==> config.mk <==
export PLATFORM = ihp-sg13g2
export DESIGN_NAME = atm_controller_p_flat
export DESIGN_NICKNAME = d
export VERILOG_FILES = /design/src/rtl/atm_pkg.sv /design/src/rtl/atm_controller_p_if.sv /design/src/rtl/atm_account_lookup.sv /design/src/rtl/atm_controller_p.sv /design/src/flat_wrapper.sv
export SDC_FILE = /design/constraint.sdc
export NUM_CORES = 1
export LEC_CHECK = 0
export ABC_AREA = 1
export BUFFER_PORTS_ARGS = -buffer_cell sg13g2_buf_2
export CORE_MARGIN = 24
export CORE_UTILIZATION = 45
export DETAILED_ROUTE_END_ITERATION = 7
export MAX_ROUTING_LAYER = Metal4
export PLACE_DENSITY = 0.75
export SETUP_SLACK_MARGIN = 0.2
export SYNTH_ARGS = -nofsm -noshare
export SYNTH_HDL_FRONTEND = slang
export SYNTH_HIERARCHICAL = 1
export SYNTH_SLANG_ARGS = --single-unit
==> constraint.sdc <==
create_clock -name clk -period 3.7 [get_ports clk]
set_clock_uncertainty 0.2 [all_clocks]
set_input_delay 0.555 -clock clk [delete_from_list [all_inputs] [get_ports clk]]
set_output_delay 0.555 -clock clk [all_outputs]
set_load 0.01 [all_outputs]
==> src/rtl/atm_pkg.sv <==
// Shared definitions for the ATM session controller.
// State encoding, operation codes and the fixed account/PIN tables.
package atm_pkg;

  localparam int N_ACC = 10;

  typedef enum logic [2:0] {
    IDLE    = 3'd0,
    GET_PIN = 3'd1,
    MENU    = 3'd2,
    EXEC    = 3'd3
  } state_t;

  localparam logic [1:0] OP_BALANCE  = 2'd0;
  localparam logic [1:0] OP_WITHDRAW = 2'd1;
  localparam logic [1:0] OP_DEPOSIT  = 2'd2;
  localparam logic [1:0] OP_TRANSFER = 2'd3;

  localparam logic [11:0] ACC_TABLE [N_ACC] = '{
    12'd2178, 12'd2816, 12'd2278, 12'd1034, 12'd1450,
    12'd1990, 12'd3071, 12'd3333, 12'd3761, 12'd4095
  };

  localparam logic [3:0] PIN_TABLE [N_ACC] = '{
    4'd4, 4'd6, 4'd9, 4'd1, 4'd2,
    4'd3, 4'd5, 4'd7, 4'd8, 4'd0
  };

endpackage

==> src/rtl/atm_controller_p_if.sv <==
// Keypad-side request and display-side status bundle
// of the ATM session controller.
interface atm_controller_p_if #(
  parameter int ACC_W = 12,
  parameter int PIN_W = 4,
  parameter int BAL_W = 11
) ();
  logic             card_valid;
  logic [ACC_W-1:0] acc_number;
  logic             pin_valid;
  logic [PIN_W-1:0] pin;
  logic             op_valid;
  logic [1:0]       op_code;
  logic [BAL_W-1:0] amount;
  logic [ACC_W-1:0] dest_acc_number;
  logic             exit;
  logic             day_rollover;
  logic [2:0]       state;
  logic [BAL_W-1:0] balance;
  logic             op_done;
  logic             error;
  logic             locked;
  logic             timeout;

  modport master (
    output card_valid, acc_number, pin_valid, pin,
    output op_valid, op_code, amount, dest_acc_number,
    output exit, day_rollover,
    input  state, balance, op_done, error, locked, timeout
  );

  modport slave (
    input  card_valid, acc_number, pin_valid, pin,
    input  op_valid, op_code, amount, dest_acc_number,
    input  exit, day_rollover,
    output state, balance, op_done, error, locked, timeout
  );
endinterface

==> src/rtl/atm_account_lookup.sv <==
// Parallel match of an account number against the account table;
// first matching entry wins.
module atm_account_lookup
  import atm_pkg::*;
#(
  parameter int N     = N_ACC,
  parameter int ACC_W = 12,
  parameter int IW    = (N > 1) ? $clog2(N) : 1
) (
  input  logic [ACC_W-1:0] acc,
  output logic             hit,
  output logic [IW-1:0]    idx
);
  always_comb begin
    hit = 1'b0;
    idx = '0;
    for (int i = 0; i < N; i++) begin
      if (!hit && acc == ACC_W'(ACC_TABLE[i])) begin
        hit = 1'b1;
        idx = IW'(i);
      end
    end
  end
endmodule

==> src/rtl/atm_controller_p.sv <==
// ATM session controller: card/PIN login with lockout, balance table,
// daily withdrawal limit and idle-session timeout.
module atm_controller_p
  import atm_pkg::*;
#(
  parameter int NUM_ACCOUNTS   = N_ACC,
  parameter int ACC_W          = 12,
  parameter int PIN_W          = 4,
  parameter int BAL_W          = 11,
  parameter int INIT_BALANCE   = 500,
  parameter int DAILY_LIMIT    = 1000,
  parameter int MAX_PIN_TRIES  = 3,
  parameter int TIMEOUT_CYCLES = 1000
) (
  input logic clk,
  input logic rst,
  atm_controller_p_if.slave bus
);
  localparam int IW = (NUM_ACCOUNTS > 1) ? $clog2(NUM_ACCOUNTS) : 1;
  localparam int DW = $clog2(DAILY_LIMIT + 1);
  localparam int TW = $clog2(MAX_PIN_TRIES + 1);
  localparam int CW = $clog2(TIMEOUT_CYCLES + 1);

  state_t                  st;
  logic [IW-1:0]           idx;
  logic [BAL_W-1:0]        bal   [NUM_ACCOUNTS];
  logic [DW-1:0]           daily [NUM_ACCOUNTS];
  logic [TW-1:0]           tries [NUM_ACCOUNTS];
  logic [NUM_ACCOUNTS-1:0] lock;
  logic [CW-1:0]           idle;
  logic [BAL_W-1:0]        bal_o;
  logic                    done_o, err_o, lock_o, tmo_o;

  logic          card_hit, dst_hit;
  logic [IW-1:0] card_idx, dst_idx;

  atm_account_lookup #(.N(NUM_ACCOUNTS), .ACC_W(ACC_W), .IW(IW)) u_card (
    .acc(bus.acc_number), .hit(card_hit), .idx(card_idx)
  );

  atm_account_lookup #(.N(NUM_ACCOUNTS), .ACC_W(ACC_W), .IW(IW)) u_dest (
    .acc(bus.dest_acc_number), .hit(dst_hit), .idx(dst_idx)
  );

  logic [BAL_W-1:0] cur, dst, new_cur;
  logic [DW-1:0]    day_now;
  logic [31:0]      day_sum;
  logic [BAL_W:0]   dep_sum, xfer_sum;
  logic             wd_bad, op_bad, op_err, strobe, pin_ok, last_try;
  logic             tmo_hit;

  always_comb begin
    cur      = bal[idx];
    dst      = bal[dst_idx];
    // A same-cycle rollover is applied before the limit check
    day_now  = bus.day_rollover ? '0 : daily[idx];
    day_sum  = 32'(day_now) + 32'(bus.amount);
    dep_sum  = {1'b0, cur} + {1'b0, bus.amount};
    xfer_sum = {1'b0, dst} + {1'b0, bus.amount};
    wd_bad   = (bus.amount > cur) || (day_sum > 32'(DAILY_LIMIT));
    op_bad   = 1'b0;
    new_cur  = cur;
    unique case (bus.op_code)
      OP_WITHDRAW: begin
        op_bad  = wd_bad;
        new_cur = cur - bus.amount;
      end
      OP_DEPOSIT: begin
        op_bad  = dep_sum[BAL_W];
        new_cur = dep_sum[BAL_W-1:0];
      end
      OP_TRANSFER: begin
        op_bad  = !dst_hit || (dst_idx == idx) || wd_bad || xfer_sum[BAL_W];
        new_cur = cur - bus.amount;
      end
      default: ;
    endcase
    op_err   = op_bad && (bus.amount != '0);
    strobe   = bus.card_valid | bus.pin_valid | bus.op_valid | bus.exit;
    pin_ok   = bus.pin == PIN_W'(PIN_TABLE[idx]);
    last_try = tries[idx] == TW'(MAX_PIN_TRIES - 1);
    tmo_hit  = idle == CW'(TIMEOUT_CYCLES - 1);
  end

  always_ff @(posedge clk) begin
    if (rst) begin
      st     <= IDLE;
      idx    <= '0;
      bal_o  <= '0;
      done_o <= 1'b0;
      err_o  <= 1'b0;
      lock_o <= 1'b0;
      tmo_o  <= 1'b0;
      lock   <= '0;
      idle   <= '0;
      for (int i = 0; i < NUM_ACCOUNTS; i++) begin
        bal[i]   <= BAL_W'(INIT_BALANCE);
        daily[i] <= '0;
        tries[i] <= '0;
      end
    end else begin
      done_o <= 1'b0;
      err_o  <= 1'b0;
      lock_o <= 1'b0;
      tmo_o  <= 1'b0;
      if (bus.day_rollover) begin
        for (int i = 0; i < NUM_ACCOUNTS; i++) daily[i] <= '0;
      end
      unique case (st)
        IDLE: begin
          idle <= '0;
          if (bus.card_valid) begin
            if (card_hit && !lock[card_idx]) begin
              idx <= card_idx;
              st  <= GET_PIN;
            end else begin
              err_o <= 1'b1;
            end
          end
        end
        GET_PIN: begin
          if (bus.exit) begin
            idle <= '0;
            st   <= IDLE;
          end else if (bus.pin_valid) begin
            idle <= '0;
            if (pin_ok) begin
              tries[idx] <= '0;
              bal_o      <= cur;
              st         <= MENU;
            end else begin
              tries[idx] <= tries[idx] + 1'b1;
              err_o      <= 1'b1;
              if (last_try) begin
                lock[idx] <= 1'b1;
                lock_o    <= 1'b1;
                st        <= IDLE;
              end
            end
          end else if (strobe) begin
            idle <= '0;
          end else if (tmo_hit) begin
            idle  <= '0;
            tmo_o <= 1'b1;
            st    <= IDLE;
          end else begin
            idle <= idle + 1'b1;
          end
        end
        MENU: begin
          if (bus.exit) begin
            idle <= '0;
            st   <= IDLE;
          end else if (bus.op_valid) begin
            idle   <= '0;
            st     <= EXEC;
            done_o <= 1'b1;
            err_o  <= op_err;
            bal_o  <= op_err ? cur : new_cur;
            if (!op_err) begin
              bal[idx] <= new_cur;
              if (bus.op_code == OP_WITHDRAW) daily[idx] <= DW'(day_sum);
              if (bus.op_code == OP_TRANSFER) begin
                daily[idx]   <= DW'(day_sum);
                bal[dst_idx] <= xfer_sum[BAL_W-1:0];
              end
            end
          end else if (strobe) begin
            idle <= '0;
          end else if (tmo_hit) begin
            idle  <= '0;
            tmo_o <= 1'b1;
            st    <= IDLE;
          end else begin
            idle <= idle + 1'b1;
          end
        end
        EXEC: begin
          idle <= '0;
          st   <= bus.exit ? IDLE : MENU;
        end
        default: st <= IDLE;
      endcase
    end
  end

  assign bus.state   = st;
  assign bus.balance = bal_o;
  assign bus.op_done = done_o;
  assign bus.error   = err_o;
  assign bus.locked  = lock_o;
  assign bus.timeout = tmo_o;
endmodule

==> src/flat_wrapper.sv <==
// flat-port wrapper written by rule: the top's interface ports become plain ports
module atm_controller_p_flat import atm_pkg::*;
#(
  parameter int NUM_ACCOUNTS   = N_ACC,
  parameter int ACC_W          = 12,
  parameter int PIN_W          = 4,
  parameter int BAL_W          = 11,
  parameter int INIT_BALANCE   = 500,
  parameter int DAILY_LIMIT    = 1000,
  parameter int MAX_PIN_TRIES  = 3,
  parameter int TIMEOUT_CYCLES = 1000
)
  (clk, rst, bus_card_valid, bus_acc_number, bus_pin_valid, bus_pin, bus_op_valid, bus_op_code, bus_amount, bus_dest_acc_number, bus_exit, bus_day_rollover, bus_state, bus_balance, bus_op_done, bus_error, bus_locked, bus_timeout);
  atm_controller_p_if #(.ACC_W(ACC_W), .PIN_W(PIN_W), .BAL_W(BAL_W)) bus_i ();
  input logic clk;
  input logic rst;
  input wire logic [$bits(bus_i.card_valid)-1:0] bus_card_valid;
  input wire logic [$bits(bus_i.acc_number)-1:0] bus_acc_number;
  input wire logic [$bits(bus_i.pin_valid)-1:0] bus_pin_valid;
  input wire logic [$bits(bus_i.pin)-1:0] bus_pin;
  input wire logic [$bits(bus_i.op_valid)-1:0] bus_op_valid;
  input wire logic [$bits(bus_i.op_code)-1:0] bus_op_code;
  input wire logic [$bits(bus_i.amount)-1:0] bus_amount;
  input wire logic [$bits(bus_i.dest_acc_number)-1:0] bus_dest_acc_number;
  input wire logic [$bits(bus_i.exit)-1:0] bus_exit;
  input wire logic [$bits(bus_i.day_rollover)-1:0] bus_day_rollover;
  output wire logic [$bits(bus_i.state)-1:0] bus_state;
  output wire logic [$bits(bus_i.balance)-1:0] bus_balance;
  output wire logic [$bits(bus_i.op_done)-1:0] bus_op_done;
  output wire logic [$bits(bus_i.error)-1:0] bus_error;
  output wire logic [$bits(bus_i.locked)-1:0] bus_locked;
  output wire logic [$bits(bus_i.timeout)-1:0] bus_timeout;
  assign bus_i.card_valid = bus_card_valid;
  assign bus_i.acc_number = bus_acc_number;
  assign bus_i.pin_valid = bus_pin_valid;
  assign bus_i.pin = bus_pin;
  assign bus_i.op_valid = bus_op_valid;
  assign bus_i.op_code = bus_op_code;
  assign bus_i.amount = bus_amount;
  assign bus_i.dest_acc_number = bus_dest_acc_number;
  assign bus_i.exit = bus_exit;
  assign bus_i.day_rollover = bus_day_rollover;
  assign bus_state = bus_i.state;
  assign bus_balance = bus_i.balance;
  assign bus_op_done = bus_i.op_done;
  assign bus_error = bus_i.error;
  assign bus_locked = bus_i.locked;
  assign bus_timeout = bus_i.timeout;
  atm_controller_p #(.NUM_ACCOUNTS(NUM_ACCOUNTS), .ACC_W(ACC_W), .PIN_W(PIN_W), .BAL_W(BAL_W), .INIT_BALANCE(INIT_BALANCE), .DAILY_LIMIT(DAILY_LIMIT), .MAX_PIN_TRIES(MAX_PIN_TRIES), .TIMEOUT_CYCLES(TIMEOUT_CYCLES)) u_core (.clk(clk), .rst(rst), .bus(bus_i));
endmodule
==> results of run 1 <==
-- kinds of logic (layout without fill, tap and decap cells) --
family | Yosys count | in the layout | share of synthesized area
AO/OA/AOI/OAI | 879 | 879 | 0.165
XOR/XNOR | 31 | 31 | 0.00902
buffers and inverters | 615 | 1244 | 0.123
flip-flops | 413 | 413 | 0.405
other | 2 | 414 | 0.000291
AND/OR/NAND/NOR | 1784 | 1784 | 0.297
-- worst max-delay path: cells and delay by family --
family / cells / cell delay (ns)
buf+inv: 29 / 2.24
simple gates: 15 / 1.23
compound gates: 2 / 0.13
-- registers in the layout, summed over array words and instances (netlist names), named ones only --
name                cells
u_core/bal            176
u_core/bus.balance     11
u_core/bus.error        1
u_core/bus.locked       1
u_core/bus.op_done      1
u_core/bus.state        2
u_core/bus.timeout      1
u_core/daily          160
u_core/idle            10
u_core/idx              4
u_core/lock            10
u_core/tries           32
-- cell type report --
class / instances / share of cell area
sequential: 413 / 0.318
tie: 414 / 0.0473
inverter: 314 / 0.0302
multi-input combinational: 2694 / 0.391
timing repair buffer: 864 / 0.166
clock buffer: 66 / 0.0468
-- routing by layer --
layer	global-route usage	vias to the layer above
Metal1	-	14200
Metal4	0.0126	0
Metal5	-	-
Metal2	0.282	13300
Metal3	0.190	2067
-- power by group through the flow --
stage	Combinational [mW]	Clock, mW	Sequential, mW
after floorplan	0.259	0	5.95
after global placement	0.430	0	5.96
after detailed placement	0.434	0	5.96
after CTS	0.459	3.95	5.91
after global routing	0.568	4.13	5.91
final	0.527	3.97	5.91
-- cell usage after synthesis, drive strengths merged (24+ instances only) --
library cell  count  area share
inv             314       0.037
nand2b          122       0.023
xnor2            24      0.0070
nor2            404       0.065
a21oi           387       0.071
a22oi            88       0.019
nor2b            28      0.0056
o21ai           389       0.071
nor3             55       0.012
nand2           756        0.12
buf             301       0.086
nand3           382       0.069
dfrbpq          413        0.41
-- path summary, 6_finish.rpt --
path / startpoint / endpoint
worst max-delay path: bus_dest_acc_number[2] / u_core/daily[4][4]$_SDFFCE_PN0P_
worst min-delay path: u_core/idle[0]$_SDFF_PP0_ / u_core/idle[0]$_SDFF_PP0_
worst max register to register: flip-flop / u_core/bal[14][4]$_DFFE_PP_
worst min register to register: u_core/idle[0]$_SDFF_PP0_ / u_core/idle[0]$_SDFF_PP0_
-- timing repair --
action,in CTS,in global routing
pin swaps,50,120
setup endpoints to repair,348,348
setup buffers,114,64
gates resized for setup,140,449
-- per-stage QoR --
stage          cell area (µm²)  utilization  power [mW]  TNS, ns
2_1_floorplan            53000            -        6.21        0
3_3_place_gp             55700        0.509        6.39  -139.10
3_5_place_dp             55700        0.509        6.39  -157.47
4_1_cts                  60400        0.552        10.3        0
5_1_grt                  63500        0.581        10.6  -163.41
6_report                 63500        0.581        10.4  -136.56
==> run metrics, run 1 <==
outcome=complete, but fails checks; violated checks=setup timing; Starting Density=0.456; max-fanout violation count=0; number of diodes added for antenna fixing=0; topmost layer with routed signal wires=Metal4; clock insertion delay at the later pin of the skew report=0.30 ns; total standard cell area after synthesis=49900 µm²; top fanout value on the critical path=7; final weighted congestion of routability-driven global placement=0.711; footprint of the flip-flops and latches=20200 µm²; htree depth=3; vias=29500; max-capacitance violation count=0; part of the total power dissipated in the clock network=0.382; Metal2 wire length=64900 µm; buffer levels on the longest clock path=3; pin count of the biggest net entering global routing=9; detailed placement HPWL=107000 µm; die boundary width=381 µm; wire per inst=29.6 µm; number of unique standard cell types used by synthesis=37; worst slew slack as a fraction of its limit=0.736; cell row count=87; count of warnings emitted by yosys=6; GRT Total Usage=0.164; final hold vios=0; Main synth FF type=dfrbpq_1; standard cell core area=109000 µm²; count of mapped cells out of synthesis=3724; clock tree from TritonCTS=done; setup repair after global routing missed its margin=yes; sequential cell area fraction in the yosys report=0.405; number of iterations in the first detailed-routing pass=6; startpoint type of the worst setup path=input pin; type of destination of the critical path=flip-flop; worst slack, placed=-0.611 ns; instance count along the most critical hold path=1; chip height=381 µm; final routed DRC violation total=0; vias in the first global route=27300; transition time at the pin with the least slew margin=0.662 ns; Worst IR Drop VDD=0.00454 V; Final Cycle Share=1.14; total wire length=141000 µm; Worst Reg-to-Reg Cells=35; average via count per standard cell=6.20; Synth-to-Final Area Change=27.3%; number of placed I/O pins=66; global route total overflow=0; Clock Sinks=413; Req. time, crit path=3.66 ns; residual antenna-violating net count after detailed routing=0; Yosys reg bits=413; power density relative to cell area=164 nW/µm²; Final Non-Filler Cells=4765; setup slack after layout=-0.511 ns; number of fillers in the final layout=5804; Critical Path Max Stage Delay=0.17 ns; initial antenna violation count=0; clock buffer count from CTS=61; Max Clock Freq=237 MHz; root cell of the clock tree=buf_16; net total in the final layout=4810; commonest non-fill, non-tap cells in the layout=nand2_1 (570), buf_1 (436), dfrbpq_1 (413), tiehi (413), o21ai_1 (389); num tapcells=0; reported leakage power=3330 nW; share of power burned in registers=0.568; first-pass GRT wire length=199000 µm; most frequent standard cell in the layout excluding fill and tap cells=nand2_1; Logic pwr share=0.051; final-layout worst hold slack=0.0720 ns; CTS clock-pin slew for the worst setup and hold paths=0.02 ns; critical setup path kind=input pin to flip-flop; Port Buf Inserts=64; time the final worst path needs with I/O delays and setup=4.21 ns; length of routed Metal4 wiring=16000 µm; Placed Instances=4521; most used cell along the critical path=buf_1; total internal power=8.64 mW; CTS hold repair buffers=0; Arr. time, crit path=4.17 ns; register-to-register setup slack=-0.16 ns; routed length on Metal3=60100 µm; crit path max-delay cell type=nor2_2; initial drt markers=2926; Final Max Tran Viols=0; ratio of cells with drive above 1 in the final layout=0.216; total setup violations reported at the end of the flow=348; path class of the lowest-slack min-delay path=flip-flop to flip-flop; synthesized area per cell=13.4 µm²; net switching power=1.77 mW; area of the multi-input gates=24800 µm²; Die Footprint=145000 µm²; switching part of the total power=0.170
Note: power is estimated with default switching activity, not from simulation.
==> run 2, diff against run 1 <==
--- a/config.mk
+++ b/config.mk
@@ -11,4 +11,5 @@
 export CORE_UTILIZATION = 45
 export DETAILED_ROUTE_END_ITERATION = 7
+export GPL_TIMING_DRIVEN = 0
 export MAX_ROUTING_LAYER = Metal4
 export PLACE_DENSITY = 0.75
==> constraint.sdc (replaced) <==
create_clock -name clk -period 3.7 [get_ports clk]
set_clock_uncertainty 0.2 [all_clocks]
set_input_delay 0.185 -clock clk [delete_from_list [all_inputs] [get_ports clk]]
set_output_delay 0.185 -clock clk [all_outputs]
set_load 0.01 [all_outputs]
==> run metrics, run 2 (synthesis gave the netlist of run 1 again) <==
top flop regs=u_core/bal (176), u_core/daily (160), u_core/tries (32); total wire length=221000 µm; GRT Total Usage=0.233; htree depth=3; transition time at the pin with the least slew margin=0.590 ns; clock insertion delay at the later pin of the skew report=0.34 ns; outcome=complete, but fails checks; Non-Filler Cell Area, Final=72000 µm²; global route total overflow=0; first-pass GRT wire length=268000 µm; part of the total power dissipated in the clock network=0.382; detailed placement HPWL=136000 µm; num tapcells=0; CTS clock-pin slew for the worst setup and hold paths=0.03 ns; max-capacitance violation count=0; violated checks=DRC, setup timing; Logic pwr share=0.063; die boundary width=381 µm; chip height=381 µm; commonest non-fill, non-tap cells in the layout=nand2_1 (437), tiehi (413), dfrbpq_1 (411); top fanout value on the critical path=8; clock tree from TritonCTS=done; total internal power=8.68 mW; share of power burned in registers=0.555; number of flip-flops in the largest register=176; Req. time, crit path=3.68 ns; vias=36700; clock buffer count from CTS=61; switching part of the total power=0.184; Synth-to-Final Area Change=44.2%; startpoint type of the worst setup path=flip-flop; crit path max-delay cell type=buf_2; instance count along the most critical hold path=1; Arr. time, crit path=4.47 ns; Critical Path Max Stage Delay=0.22 ns; register-to-register setup slack=-0.79 ns; number of placed I/O pins=66; buffer levels on the longest clock path=3; Port Buf Inserts=49; final hold vios=0; Worst Reg-to-Reg Cells=35; setup repair after global routing missed its margin=yes; Crit. path cell count=35; most used cell along the critical path=nand2_2; standard cell core area=109000 µm²; final weighted congestion of routability-driven global placement=0.736; Die Footprint=145000 µm²; Worst IR Drop VDD=0.00654 V; average via count per standard cell=7.53; ratio of cells with drive above 1 in the final layout=0.294; power density relative to cell area=148 nW/µm²; Starting Density=0.456; initial drt markers=6006; path class of the lowest-slack min-delay path=flip-flop to flip-flop; residual antenna-violating net count after detailed routing=0; root cell of the clock tree=buf_16; cell class contributing the biggest share of worst-path delay=simple AND/OR/NAND/NOR gates; register bank with the most flops=u_core/bal; Final Cycle Share=1.21; final routed DRC violation total=185; reported leakage power=3140 nW; number of diodes added for antenna fixing=0; cell row count=87; net switching power=1.96 mW; Clock Sinks=413; setup slack after layout=-0.793 ns; time the final worst path needs with I/O delays and setup=4.49 ns; net total in the final layout=4922; worst slew slack as a fraction of its limit=0.765; number of iterations in the first detailed-routing pass=8; placed cell areas=55000 µm²; Layout Utilization=0.658; critical setup path kind=flip-flop to flip-flop; max-fanout violation count=0; Max Clock Freq=223 MHz; wire per inst=45.3 µm; initial antenna violation count=0; final-layout worst hold slack=0.0729 ns; pin count of the biggest net entering global routing=9; Final Max Tran Viols=0; vias in the first global route=30400; count of buffering cells on the critical path with inverters included=12; total setup violations reported at the end of the flow=348; type of destination of the critical path=flip-flop; most frequent standard cell in the layout excluding fill and tap cells=nand2_1
run 2: cell count changes in the layout (fill, tap and decap cells not counted), sizes merged:
cell / previous run / this run
buf: 930 / 1037
dlygate4sd3: 0 / 5
run 2: timing repair:
item | CTS | global route
endpoints found under the setup margin | 392 | 382
resized for setup | 1045 | 433
pin swaps | 142 | 175
endpoints found under the hold margin | 7 | 0
hold buffers | 5 | 0
setup buffers | 272 | 117
run 2: cell type report:
| cell class | count | area (µm²) |
|---|---|---|
| timing repair buffer | 675 | 12100 |
| tie | 414 | 3000 |
| inverter | 314 | 2000 |
| clock buffer | 66 | 2970 |
| sequential | 413 | 20200 |
| multi-input combinational | 2694 | 25700 |
| fill | 4680 | 37400 |
| buffer | 301 | 6020 |
run 2: stage by stage:
step / TNS [ns] / power (mW) / cells / setup WS, ns
2_1_floorplan: 0 / 6.21 / 4136 / 0.528
3_3_place_gp: -159.64 / 6.35 / 4185 / -0.657
3_5_place_dp: -1204.13 / 6.39 / 4417 / -3.68
4_1_cts: -51.83 / 10.4 / 4760 / -0.253
5_1_grt: -250.73 / 10.8 / 4877 / -0.912
6_report: -213.65 / 10.6 / 4877 / -0.793
run 2: path summary, 6_finish.rpt:
path,startpoint,end
worst max-delay path,flip-flop,u_core/bal[5][0]$_DFFE_PP_
worst min-delay path,u_core/idle[0]$_SDFF_PP0_,u_core/idle[0]$_SDFF_PP0_
worst min register to register,u_core/idle[0]$_SDFF_PP0_,u_core/idle[0]$_SDFF_PP0_
worst max register to register,flip-flop,u_core/bal[5][0]$_DFFE_PP_
run 2: layer usage:
metal	track usage	wire length, µm	vias to the layer above
Metal5	-	0	-
Metal4	0.0501	49700	0
Metal3	0.266	92300	5666
Metal2	0.373	79000	16600
Metal1	-	-	14500
run 2: power groups by stage:
stage / Combinational, mW / Sequential [mW] / Clock (mW)
after global placement: 0.398 / 5.96 / 0
after floorplan: 0.259 / 5.95 / 0
after detailed placement: 0.429 / 5.96 / 0
final: 0.672 / 5.91 / 4.06
after global routing: 0.680 / 5.91 / 4.17
after CTS: 0.527 / 5.91 / 3.96
==> run 3, diff against run 2 <==
- RECOVER_POWER: default -> 100
==> run metrics, run 3 (synthesis gave the netlist of run 1 again) <==
clock insertion delay at the later pin of the skew report=0.34 ns; critical setup path kind=flip-flop to flip-flop; initial antenna violation count=0; startpoint type of the worst setup path=flip-flop; total wire length=221000 µm; Clock Sinks=413; initial drt markers=6185; number of flip-flops in the largest register=176; Final Non-Filler Cells=4877; standard cell core area=109000 µm²; final routed DRC violation total=91; buffer levels on the longest clock path=3; chip height=381 µm; path class of the lowest-slack min-delay path=flip-flop to flip-flop; most used cell along the critical path=buf_16; average via count per standard cell=7.54; Non-Filler Cell Area, Final=71900 µm²; htree depth=3; total setup violations reported at the end of the flow=348; top fanout value on the critical path=8; outcome=complete, but fails checks; GRT Total Usage=0.233; count of buffering cells on the critical path with inverters included=22; number of fillers in the final layout=4689; Synth-to-Final Area Change=44.2%; clock tree from TritonCTS=done; Final Cycle Share=1.22; length of routed Metal4 wiring=50000 µm; global route total overflow=0; final hold vios=0; transition time at the pin with the least slew margin=0.591 ns; number of placed I/O pins=66; total power=10.6 mW; setup repair after global routing missed its margin=yes; Final Max Tran Viols=0; violated checks=DRC, setup timing; ratio of cells with drive above 1 in the final layout=0.290; final weighted congestion of routability-driven global placement=0.736; register-to-register setup slack=-0.80 ns; number of iterations in the first detailed-routing pass=8; Critical Path Max Stage Delay=0.20 ns; Die Footprint=145000 µm²; detailed placement HPWL=136000 µm; residual antenna-violating net count after detailed routing=0; number of diodes added for antenna fixing=0; end of the worst register-to-register path=u_core/bal[5][6]$_DFFE_PP_; Port Buf Inserts=49; cell class contributing the biggest share of worst-path delay=buffers and inverters; root cell of the clock tree=buf_16; wire per inst=45.4 µm; max-fanout violation count=0; crit path max-delay cell type=dfrbpq_2; worst slack, placed=-3.68 ns; most frequent standard cell in the layout excluding fill and tap cells=nand2_1; top flop regs=u_core/bal (176), u_core/daily (160), u_core/tries (32); reported leakage power=3140 nW; endpoint of the worst hold path=u_core/idle[0]$_SDFF_PP0_; die boundary width=381 µm; Worst IR Drop VDD=0.00656 V; type of destination of the critical path=flip-flop; Placed Instances=4417; net total in the final layout=4922; instance count along the most critical hold path=1; commonest non-fill, non-tap cells in the layout=nand2_1 (437), tiehi (413), dfrbpq_1 (411); Worst Reg-to-Reg Cells=44; setup slack after layout=-0.800 ns; worst hold path startpoint=u_core/idle[0]$_SDFF_PP0_; max-capacitance violation count=0; register bank with the most flops=u_core/bal; pin count of the biggest net entering global routing=9; vias=36800; Arr. time, crit path=4.47 ns; placed cell areas=55000 µm²; time the final worst path needs with I/O delays and setup=4.50 ns; CTS clock-pin slew for the worst setup and hold paths=0.03 ns; Starting Density=0.456; cell row count=87; Req. time, crit path=3.68 ns; num tapcells=0; power density relative to cell area=148 nW/µm²; routed length on Metal3=92600 µm; Max Clock Freq=222 MHz; Final TNS setup=-214.53 ns; vias in the first global route=30400; clock buffer count from CTS=61; Metal2 wire length=78600 µm; worst slew slack as a fraction of its limit=0.764; first-pass GRT wire length=268000 µm
-- run 3: routing by layer --
layer / GRT usage / up-vias / share of wire
Metal1: - / 14500 / -
Metal2: 0.373 / 16500 / 0.36
Metal3: 0.266 / 5766 / 0.42
Metal4: 0.0501 / 0 / 0.23
Metal5: - / - / 0
-- run 3: power breakdown --
group	total, mW	internal, mW	switching [mW]
combinational	0.672	0.211	0.460
sequential	5.91	5.90	0.00593
clock	4.07	2.57	1.49
-- run 3: metrics by stage --
step,utilization,hold WS (ns)
final,0.658,0.0728
after global routing,0.658,0.0865
after CTS,0.621,0.0743
after detailed placement,0.503,0.0666
after global placement,0.488,0.0595
after floorplan,-,0.0456
-- run 3: timing repair --
| action | CTS | global route |
|---|---|---|
| setup buffers | 272 | 117 |
| hold buffers | 5 | 0 |
| endpoints found under the setup margin | 392 | 382 |
| gates resized for setup | 1045 | 433 |
| hold endpoints to repair | 7 | 0 |
| pin swaps | 142 | 175 |
-- run 3: worst reg2reg max path: cells and delay by family, from the launching register on --
family                 cells  stage delay (ns)
buffers and inverters     22             1.93
flip-flops                 1             0.20
AO/OA/AOI/OAI              2             0.29
AND/OR/NAND/NOR           20             1.75
-- run 3: layout make-up --
cell class                      instances  area [µm²]  area share
Multi-Input combinational cell       2694       25700       0.357
Tie cell                              414        3000      0.0418
Sequential cell                       413       20200       0.281
Timing Repair Buffer                  675       12000       0.167
Clock buffer                           66        2970      0.0413
Buffer                                301        6020      0.0837
Inverter                              314        2000      0.0278
-- run 3: worst max path at each step --
stage                                 startpoint                          endpoint  slack (ns)  cells past startpoint
after floorplan           bus_dest_acc_number[4]        u_core/bal[1][8]$_DFFE_PP_        0.53                     37
after global placement    bus_dest_acc_number[6]     u_core/daily[15][9]$_DFFE_PP_       -0.66                     40
after detailed placement               flip-flop  u_core/daily[2][9]$_SDFFCE_PN0P_       -3.68                     45
after CTS                              flip-flop        u_core/bal[1][7]$_DFFE_PP_       -0.25                     44
after global routing      bus_dest_acc_number[5]  u_core/daily[4][4]$_SDFFCE_PN0P_       -0.91                     45
final                                  flip-flop        u_core/bal[5][6]$_DFFE_PP_       -0.80                     44
